$ cat config.mk
export PLATFORM = ihp-sg13g2
export DESIGN_NAME = interrupt_control_signals_flat
export DESIGN_NICKNAME = d
export VERILOG_FILES = /design/src/rtl/interrupt_control_signals_if.sv /design/src/rtl/interrupt_control_signals.sv /design/src/flat_wrapper.sv
export SDC_FILE = /design/constraint.sdc
export NUM_CORES = 1
export LEC_CHECK = 0
export BUFFER_PORTS_ARGS = -buffer_cell sg13g2_buf_4
export CORE_AREA = 30 30 93 96
export CTS_BUF_LIST = sg13g2_buf_16
export CTS_CLUSTER_DIAMETER = 150
export DETAILED_ROUTE_END_ITERATION = 10
export DIE_AREA = 0 0 123 126
export PLACE_DENSITY = 0.6
export SLEW_MARGIN = 10
export SYNTH_ARGS = -nofsm -noshare
export SYNTH_HDL_FRONTEND = slang
export SYNTH_SLANG_ARGS = --single-unit
$ cat constraint.sdc
create_clock -name clock -period 0.8 [get_ports clock]
set_input_delay 0.16 -clock clock [delete_from_list [all_inputs] [get_ports clock]]
set_output_delay 0.16 -clock clock [all_outputs]
set_load 0.01 [all_outputs]
$ cat src/rtl/interrupt_control_signals_if.sv
// Bundle between the 8259A ack/poll control FSM (master) and the INT/clear/ack slice (slave).
// ICS_ONEHOT_CHECK_EN adds the protocol_error signal.
interface interrupt_control_signals_if;
  logic       write_initial_command_word_1;
  logic [7:0] interrupt;
  logic       end_of_acknowledge_sequence;
  logic       end_of_poll_command;
  logic [1:0] next_control_state;
  logic       latch_in_service;
  logic [1:0] control_state;
  logic       interrupt_to_cpu;
  logic       freeze;
  logic [7:0] clear_interrupt_request;
  logic [7:0] acknowledge_interrupt;
  logic [7:0] interrupt_when_ack1;
`ifdef ICS_ONEHOT_CHECK_EN
  logic       protocol_error;
`endif

  modport master (
    output write_initial_command_word_1, interrupt, end_of_acknowledge_sequence,
           end_of_poll_command, next_control_state, latch_in_service, control_state,
    input  interrupt_to_cpu, freeze, clear_interrupt_request, acknowledge_interrupt,
           interrupt_when_ack1
`ifdef ICS_ONEHOT_CHECK_EN
    , input protocol_error
`endif
  );

  modport slave (
    input  write_initial_command_word_1, interrupt, end_of_acknowledge_sequence,
           end_of_poll_command, next_control_state, latch_in_service, control_state,
    output interrupt_to_cpu, freeze, clear_interrupt_request, acknowledge_interrupt,
           interrupt_when_ack1
`ifdef ICS_ONEHOT_CHECK_EN
    , output protocol_error
`endif
  );
endinterface

$ cat src/rtl/interrupt_control_signals.sv
// 8259A control slice: INT pin, freeze strobe, IRR clear / ISR set vectors, ACK1 vector capture.
// Optional sticky one-hot check on the ISR latch path when ICS_ONEHOT_CHECK_EN is defined.
module interrupt_control_signals (
  input logic                            clock,
  input logic                            reset_n,
  interrupt_control_signals_if.slave     bus
);

  typedef enum logic [1:0] {
    CTL_READY = 2'b00,
    CTL_ACK1  = 2'b01,
    CTL_ACK2  = 2'b10,
    CTL_POLL  = 2'b11
  } ctl_state_e;

  ctl_state_e next_state;
  ctl_state_e cur_state;

  logic       int_q, int_d;
  logic       freeze_q, freeze_d;
  logic [7:0] ack1_q, ack1_d;

  assign next_state = ctl_state_e'(bus.next_control_state);
  assign cur_state  = ctl_state_e'(bus.control_state);

  always_comb begin
    int_d = int_q;
    if (bus.write_initial_command_word_1)    int_d = 1'b0;
    else if (bus.interrupt != '0)            int_d = 1'b1;
    else if (bus.end_of_acknowledge_sequence) int_d = 1'b0;
    else if (bus.end_of_poll_command)        int_d = 1'b0;

    freeze_d = (next_state != CTL_READY);

    ack1_d = ack1_q;
    if (bus.write_initial_command_word_1) ack1_d = '0;
    else if (cur_state == CTL_ACK1)       ack1_d = bus.interrupt;
  end

  always_ff @(posedge clock) begin
    if (!reset_n) begin
      int_q    <= 1'b0;
      freeze_q <= 1'b0;
      ack1_q   <= '0;
    end else begin
      int_q    <= int_d;
      freeze_q <= freeze_d;
      ack1_q   <= ack1_d;
    end
  end

  // Zero-latency IRR/ISR strobes; held quiet while the part is in reset.
  always_comb begin
    bus.clear_interrupt_request = '0;
    bus.acknowledge_interrupt   = '0;
    if (reset_n) begin
      if (bus.write_initial_command_word_1) begin
        bus.clear_interrupt_request = '1;
      end else if (bus.latch_in_service) begin
        bus.clear_interrupt_request = bus.interrupt;
        bus.acknowledge_interrupt   = bus.interrupt;
      end
    end
  end

  assign bus.interrupt_to_cpu    = int_q;
  assign bus.freeze              = freeze_q;
  assign bus.interrupt_when_ack1 = ack1_q;

`ifdef ICS_ONEHOT_CHECK_EN
  logic perr_q, perr_d;
  logic not_onehot;

  // Zero, or more than one bit set, both count as a violation.
  assign not_onehot = (bus.interrupt == '0) ||
                      ((bus.interrupt & (bus.interrupt - 8'd1)) != '0);

  always_comb begin
    perr_d = perr_q;
    if (bus.write_initial_command_word_1)             perr_d = 1'b0;
    else if (bus.latch_in_service && not_onehot)      perr_d = 1'b1;
  end

  always_ff @(posedge clock) begin
    if (!reset_n) perr_q <= 1'b0;
    else          perr_q <= perr_d;
  end

  assign bus.protocol_error = perr_q;
`endif

endmodule

$ cat src/flat_wrapper.sv
// flat-port wrapper written by rule: the top's interface ports become plain ports
module interrupt_control_signals_flat 
  (clock, reset_n, bus_write_initial_command_word_1, bus_interrupt, bus_end_of_acknowledge_sequence, bus_end_of_poll_command, bus_next_control_state, bus_latch_in_service, bus_control_state, bus_interrupt_to_cpu, bus_freeze, bus_clear_interrupt_request, bus_acknowledge_interrupt, bus_interrupt_when_ack1);
  interrupt_control_signals_if bus_i ();
  input logic clock;
  input logic reset_n;
  input wire logic [$bits(bus_i.write_initial_command_word_1)-1:0] bus_write_initial_command_word_1;
  input wire logic [$bits(bus_i.interrupt)-1:0] bus_interrupt;
  input wire logic [$bits(bus_i.end_of_acknowledge_sequence)-1:0] bus_end_of_acknowledge_sequence;
  input wire logic [$bits(bus_i.end_of_poll_command)-1:0] bus_end_of_poll_command;
  input wire logic [$bits(bus_i.next_control_state)-1:0] bus_next_control_state;
  input wire logic [$bits(bus_i.latch_in_service)-1:0] bus_latch_in_service;
  input wire logic [$bits(bus_i.control_state)-1:0] bus_control_state;
  output wire logic [$bits(bus_i.interrupt_to_cpu)-1:0] bus_interrupt_to_cpu;
  output wire logic [$bits(bus_i.freeze)-1:0] bus_freeze;
  output wire logic [$bits(bus_i.clear_interrupt_request)-1:0] bus_clear_interrupt_request;
  output wire logic [$bits(bus_i.acknowledge_interrupt)-1:0] bus_acknowledge_interrupt;
  output wire logic [$bits(bus_i.interrupt_when_ack1)-1:0] bus_interrupt_when_ack1;
  assign bus_i.write_initial_command_word_1 = bus_write_initial_command_word_1;
  assign bus_i.interrupt = bus_interrupt;
  assign bus_i.end_of_acknowledge_sequence = bus_end_of_acknowledge_sequence;
  assign bus_i.end_of_poll_command = bus_end_of_poll_command;
  assign bus_i.next_control_state = bus_next_control_state;
  assign bus_i.latch_in_service = bus_latch_in_service;
  assign bus_i.control_state = bus_control_state;
  assign bus_interrupt_to_cpu = bus_i.interrupt_to_cpu;
  assign bus_freeze = bus_i.freeze;
  assign bus_clear_interrupt_request = bus_i.clear_interrupt_request;
  assign bus_acknowledge_interrupt = bus_i.acknowledge_interrupt;
  assign bus_interrupt_when_ack1 = bus_i.interrupt_when_ack1;
  interrupt_control_signals u_core (.clock(clock), .reset_n(reset_n), .bus(bus_i));
endmodule
==> metrics.txt, run 1 <==
antenna cells 0; Cell Count, Final, Fillers Out between 100 and 150; Reg area between 400 and 500 sq um; Critical Path Source Type input pin; cell count after synthesis 74; Hold Path End u_core.bus.interrupt_when_ack1[6]; WP data arrival about 0.68 ns; Die X between 100 and 150 um; internal power around 1.4 mW; maximum clock path buffer count 2; sequential power share 0.432; Max transition margin 0.912; syn avg cell area approximately 14 sq um; first-pass GRT wire length slightly above 5000 um; number of global-route vias before repair ~650; largest net degree at the start of global routing 9; net switching power 0.253 mW; Final Util 0.491; pins over their fanout limit 0; vias per inst 4.80; Slew Limit Fails 0; Tcrit/Tclk final 1.06; Unique masters post-synth 16; CP max stage cell nor2_2; Worst R2R Path Depth 2; Peak VDD IR roughly 7300 uV; setup ws final -0.0444 ns; Power Total between 1.5 and 2 mW; Area Growth Syn to Fin 86.3%; Fmax approximately 1200 MHz; clock sinks 10; clock share of power 0.435; share of cells above drive strength 1 0.379; drt pass-1 iters 4; status finished with violations; Worst Hold Class input pin to register; Vert. Die Dim roughly 130 um; GRT Total Usage 0.0320; area of the core between 4000 and 5000 sq um; multi-input combinational cell area approximately 520 sq um; crit path max fanout 8; CTS Buf Count 3; Gate power share 0.133; Hold Fails Final Rpt 0; DR iter-0 viols 25; switch share 0.157; Worst Hold Launch bus_interrupt[6]; Area contributors post-synth dfrbpq_1, a21oi_1, nand2_1, and2_1, nor2b_1; Synth Register Bits 10; number of vias in the routed layout about 630; Final min period 0.844 ns; CTS tree done; initial antenna violation count 0; final net count ~150; CP dominant cell by count buf_8; Routed WL around 3500 um; Worst Skew 0 ns; final setup vio count 8; num ports 44; Max Cap Viol 0; IO Port Bufs between 40 and 50; PD cells 820 nW/um^2; leakage 147 nW; row count 17; largest area contributor in the netlist dfrbpq_1; initial core utilization 0.264; post-synthesis sequential area ratio 0.463; Worst R2R End u_core.bus.interrupt_when_ack1[7]; grt total ovfl 0; failing checks negative setup slack; post-route ant nets 0; DRC Markers 0; placed cells 129; top cell type's share of synthesized area 0.463; Worst-Margin Slew 0.221 ns; Skew-Pair Late Insertion Delay between 0.1 and 0.15 ns; R2R setup slack ~0.35 ns; H-tree levels 1; hold depth 3; fill count roughly 240; crit path cell chain buf_8, nand2b_2, nor2_2, and2_1, buf_8; Tap Cells 0; CTS root buffer buf_16; Final HPWL DP about 3100 um; commonest cells after routing, fill and taps aside buf_4, a21oi_1, nand2_1; Cell Area, Synth roughly 1100 sq um; unrepaired setup endpoints after global routing yes; Critical Path RT between 0.6 and 0.7 ns; routability congestion estimate ~0.57; die area roughly 15,000 sq um; hold slack between 0.2 and 0.25 ns; WL per Instance ~27 um; WS Path Type input pin to primary output; crit end category primary output; clock slew at the register clock pins of the worst setup and hold paths ~0.02 ns; most common cell after layout, fill and taps aside buf_4; post-CTS setup buffer count 0; yosys warns 1; crit-path max cell delay around 0.14 ns; Crit Reg-Reg Startpoint u_core.bus.interrupt_when_ack1[7]
-- critical path: cells and delay by family --
family	cells	cell delay, ns
buffers and inverters	2	0.14
and+or+nand+nor	3	0.38
-- stage by stage --
step	TNS [ns]	worst slack (ns)	cell area (sq um)
global route	-0.773	-0.102	1970
floorplan	0	0.0775	1120
finish	-0.327	-0.0444	1970
CTS	-0.410	-0.0564	1960
global placement	-0.417	-0.0564	1750
detailed placement	-0.441	-0.0588	1750
-- power by group through the flow --
stage                     sequential (mW)  clock [mW]  combinational [mW]
after detailed placement            0.702           0               0.206
after CTS                           0.698       0.712               0.218
after floorplan                     0.704           0              0.0693
final                               0.698       0.704               0.215
after global routing                0.698       0.735               0.235
after global placement              0.702           0               0.204
-- how the worst max path moves through the flow --
stage,slack (ns),end,from
2_1_floorplan,0.08,bus_acknowledge_interrupt[0],bus_write_initial_command_word_1
3_3_place_gp,-0.06,bus_acknowledge_interrupt[0],bus_write_initial_command_word_1
3_5_place_dp,-0.06,bus_acknowledge_interrupt[6],bus_write_initial_command_word_1
4_1_cts,-0.06,bus_acknowledge_interrupt[6],bus_write_initial_command_word_1
5_1_grt,-0.10,bus_acknowledge_interrupt[3],bus_write_initial_command_word_1
6_report,-0.04,bus_acknowledge_interrupt[3],bus_write_initial_command_word_1
-- cells by family after synthesis --
group | Yosys count | share of synthesized area
flip-flops | 10 | 0.463
buffers and inverters | 4 | 0.0412
AND/OR/NAND/NOR | 41 | 0.334
AO/OA/AOI/OAI | 18 | 0.154
other | 1 | 0.00686
-- per-layer routing --
layer | wire length, um | GRT usage | vias up
Metal1 | - | - | 355
Metal2 | 1870 | 0.0768 | 272
Metal3 | 1640 | 0.0518 | 6
Metal4 | 30 | 0.00269 | 0
Metal5 | 0 | 0 | -
-- cell usage after synthesis, drive strengths merged --
cell / instances
nand2: 17
a21oi: 17
buf: 2
dfrbpq: 10
tiehi: 1
o21ai: 1
nor2: 2
and2: 9
nor2b: 9
nor4: 2
nand2b: 2
inv: 2
-- state kept, by name, indices dropped and copies added (netlist names) --
| signal | flops |
|---|---|
| u_core.bus.freeze | 1 |
| u_core.bus.interrupt_to_cpu | 1 |
| u_core.bus.interrupt_when_ack1 | 8 |
-- area by class of cell --
class                      instances  share of cell area
clock buffer                       3              0.0691
inverter                           2             0.00552
multi-input combinational         59               0.262
sequential                        10               0.249
tie                               10              0.0368
timing repair buffer              48               0.378
-- timing repair --
| item | CTS | global route |
|---|---|---|
| pin swaps | 3 | 4 |
| gates resized for setup | 8 | 2 |
| hold buffers | 0 | 0 |
| setup endpoints to repair | 8 | 15 |
Note: power is estimated with default switching activity, not from simulation.
==> inputs of run 2 (changes only) <==
--- a/config.mk
+++ b/config.mk
@@ -7,7 +7,6 @@
 export LEC_CHECK = 0
 export BUFFER_PORTS_ARGS = -buffer_cell sg13g2_buf_4
 export CORE_AREA = 30 30 93 96
-export CTS_BUF_LIST = sg13g2_buf_16
 export CTS_CLUSTER_DIAMETER = 150
 export DETAILED_ROUTE_END_ITERATION = 10
 export DIE_AREA = 0 0 123 126
==> run 2 against run 1 <==
Compared with the run above:
- non-clock buffer count did not move
- the flow still finishes with violations (negative setup slack)
- global-route usage stayed put
- largest power group is now sequential cells
- sequential cell count unchanged
- critical endpoint is now bus_acknowledge_interrupt[6]
- final area shrank 5.4%
- sequential power is 1% lower
==> metrics.txt, run 2 (synthesis results as in run 1) <==
crit path cell chain buf_8, nand2b_2, nor2_2, and2_2, buf_8 (was buf_8, nand2b_2, nor2_2, and2_1, buf_8); CTS root buffer buf_2 (was buf_16); DRC Markers 0 (unchanged); crit path max fanout 8 (unchanged); hold slack 0.179 ns (was 0.222 ns); Max Cap Viol 0 (unchanged); most common cell after layout, fill and taps aside buf_4 (unchanged); pins over their fanout limit 0 (unchanged); Skew-Pair Late Insertion Delay 0.15 ns (was 0.12 ns); WS Path Type input pin to primary output (unchanged); GRT Total Usage 0.0320 (unchanged); Worst-Margin Slew 0.213 ns (was 0.221 ns); failing checks negative setup slack (unchanged); Worst Hold Class input pin to register (unchanged); Crit Reg-Reg Startpoint u_core.bus.interrupt_when_ack1[7] (unchanged); fill count 257 (was 244); hold depth 3 (unchanged); antenna cells 0 (unchanged); maximum clock path buffer count 2 (unchanged); Worst R2R End u_core.bus.interrupt_when_ack1[7] (unchanged); num ports 44 (unchanged); setup ws final -0.0747 ns (was -0.0444 ns); Worst Skew 0 ns (unchanged); CTS Buf Count 3 (unchanged); Final min period 0.875 ns (was 0.844 ns); leakage 149 nW (was 147 nW); routability congestion estimate 0.566 (unchanged); number of global-route vias before repair 651 (was 654); initial core utilization 0.264 (unchanged); unrepaired setup endpoints after global routing yes (unchanged); first-pass GRT wire length 5140 um (was 5150 um); crit-path max cell delay 0.16 ns (was 0.14 ns); Vert. Die Dim 126 um (unchanged); Critical Path Source Type input pin (unchanged); pre-CTS setup slack -0.0588 ns (unchanged); number of vias in the routed layout 620 (was 633); row count 17 (unchanged); Worst R2R Path Depth 2 (unchanged); CTS tree done (unchanged); share of cells above drive strength 1 0.386 (was 0.379); post-route ant nets 0 (unchanged); H-tree levels 1 (unchanged); Die X 123 um (unchanged); Tcrit/Tclk final 1.09 (was 1.06); crit end category primary output (unchanged); Top delay family on crit path simple AND/OR/NAND/NOR gates (unchanged); status finished with violations (unchanged); Max transition margin 0.915 (was 0.912); clock sinks 10 (unchanged); die area 15,500 sq um (unchanged); post-CTS setup buffer count 0 (unchanged); Worst Hold Launch bus_interrupt[6] (unchanged); CP max stage cell nor2_2 (unchanged); PD cells 578 nW/um^2 (was 820 nW/um^2); number of flip-flops in the largest register 8 (unchanged); CTS Hold Buffers Added 0 (unchanged); grt total ovfl 0 (unchanged); area of the core 4010 sq um (unchanged); vias per inst 4.70 (was 4.80); Hold Fails Final Rpt 0 (unchanged); Slew Limit Fails 0 (unchanged); largest net degree at the start of global routing 9 (unchanged); commonest cells after routing, fill and taps aside buf_4, a21oi_1, nand2_1 (unchanged); Bufs and invs on worst path 2 (unchanged); final net count 152 (unchanged); clock slew at the register clock pins of the worst setup and hold paths 0.06 ns (was 0.02 ns); final setup vio count 8 (unchanged); DR iter-0 viols 24 (was 25); Fmax 1140 MHz (was 1180 MHz); IO Port Bufs 43 (unchanged); initial antenna violation count 0 (unchanged); Area Growth Syn to Fin 76.2% (was 86.3%); Critical Path RT 0.64 ns (about the same); Hold Path End u_core.bus.interrupt_when_ack1[6] (unchanged); Final HPWL DP 3110 um (unchanged); WP data arrival 0.71 ns (was 0.68 ns); CP dominant cell by count buf_8 (unchanged); WL per Instance 26.7 um (was 26.9 um); drt pass-1 iters 4 (unchanged); R2R setup slack 0.34 ns (was 0.35 ns); Peak VDD IR 7370 uV (was 7330 uV); Tap Cells 0 (unchanged); Routed WL 3520 um (was 3550 um)
==> run 2: changes by cell type in the layout (fill, tap and decap cells not counted) <==
cell	previous run	this run
buf_2	1	4
and2_2	0	1
and2_1	9	8
buf_16	3	0
==> run 2: where the power goes <==
| part | internal, mW | switching (mW) |
|---|---|---|
| clock | 0.0745 | 0.0962 |
| sequential | 0.687 | 0.00398 |
| combinational | 0.125 | 0.0904 |
| total | 0.887 | 0.191 |
==> run 2: what timing repair did <==
action,CTS,global route
gates resized for setup,8,3
cloned,0,0
setup endpoints to repair,8,15
pin swaps,3,6
==> run 2: per-stage QoR <==
step | power, mW | util | instances | setup TNS [ns] | cell area, sq um
floorplan | 0.774 | - | 83 | 0 | 1120
global placement | 0.906 | 0.437 | 129 | -0.417 | 1750
detailed placement | 0.908 | 0.437 | 129 | -0.441 | 1750
CTS | 1.09 | 0.462 | 132 | -0.410 | 1850
global route | 1.12 | 0.465 | 132 | -0.858 | 1860
finish | 1.08 | 0.465 | 132 | -0.504 | 1860
==> run 2: cell type report <==
type | instances | area (sq um) | area share
repair buffers | 48 | 744 | 0.399
tie cells | 10 | 72.6 | 0.0389
multi-input cells | 59 | 519 | 0.278
clock buffers | 3 | 27.2 | 0.0146
flip-flops and latches | 10 | 490 | 0.263
inverters | 2 | 10.9 | 0.00584
==> run 2: worst reg2reg max path, delay by kind of cell (launching register included) <==
kind,cells,stage delay (ns)
compound gates,1,0.08
flops,1,0.20
simple gates,1,0.06
==> run 2: routing by layer <==
metal   routed length, um  GRT usage  vias up  part of all wire
Metal5                  0          0        -                 0
Metal2               1890     0.0783      261              0.54
Metal3               1610     0.0527        4              0.46
Metal4                 13          0        0            0.0037
Metal1                  -          -      355                 -
==> run 2: worst max path at each step <==
stage                                startpoint                      endpoint  slack, ns  cells after the start
2_1_floorplan  bus_write_initial_command_word_1  bus_acknowledge_interrupt[0]       0.08                      4
3_3_place_gp   bus_write_initial_command_word_1  bus_acknowledge_interrupt[0]      -0.06                      5
3_5_place_dp   bus_write_initial_command_word_1  bus_acknowledge_interrupt[6]      -0.06                      5
4_1_cts        bus_write_initial_command_word_1  bus_acknowledge_interrupt[6]      -0.06                      5
5_1_grt        bus_write_initial_command_word_1  bus_acknowledge_interrupt[6]      -0.12                      5
6_report       bus_write_initial_command_word_1  bus_acknowledge_interrupt[6]      -0.07                      5
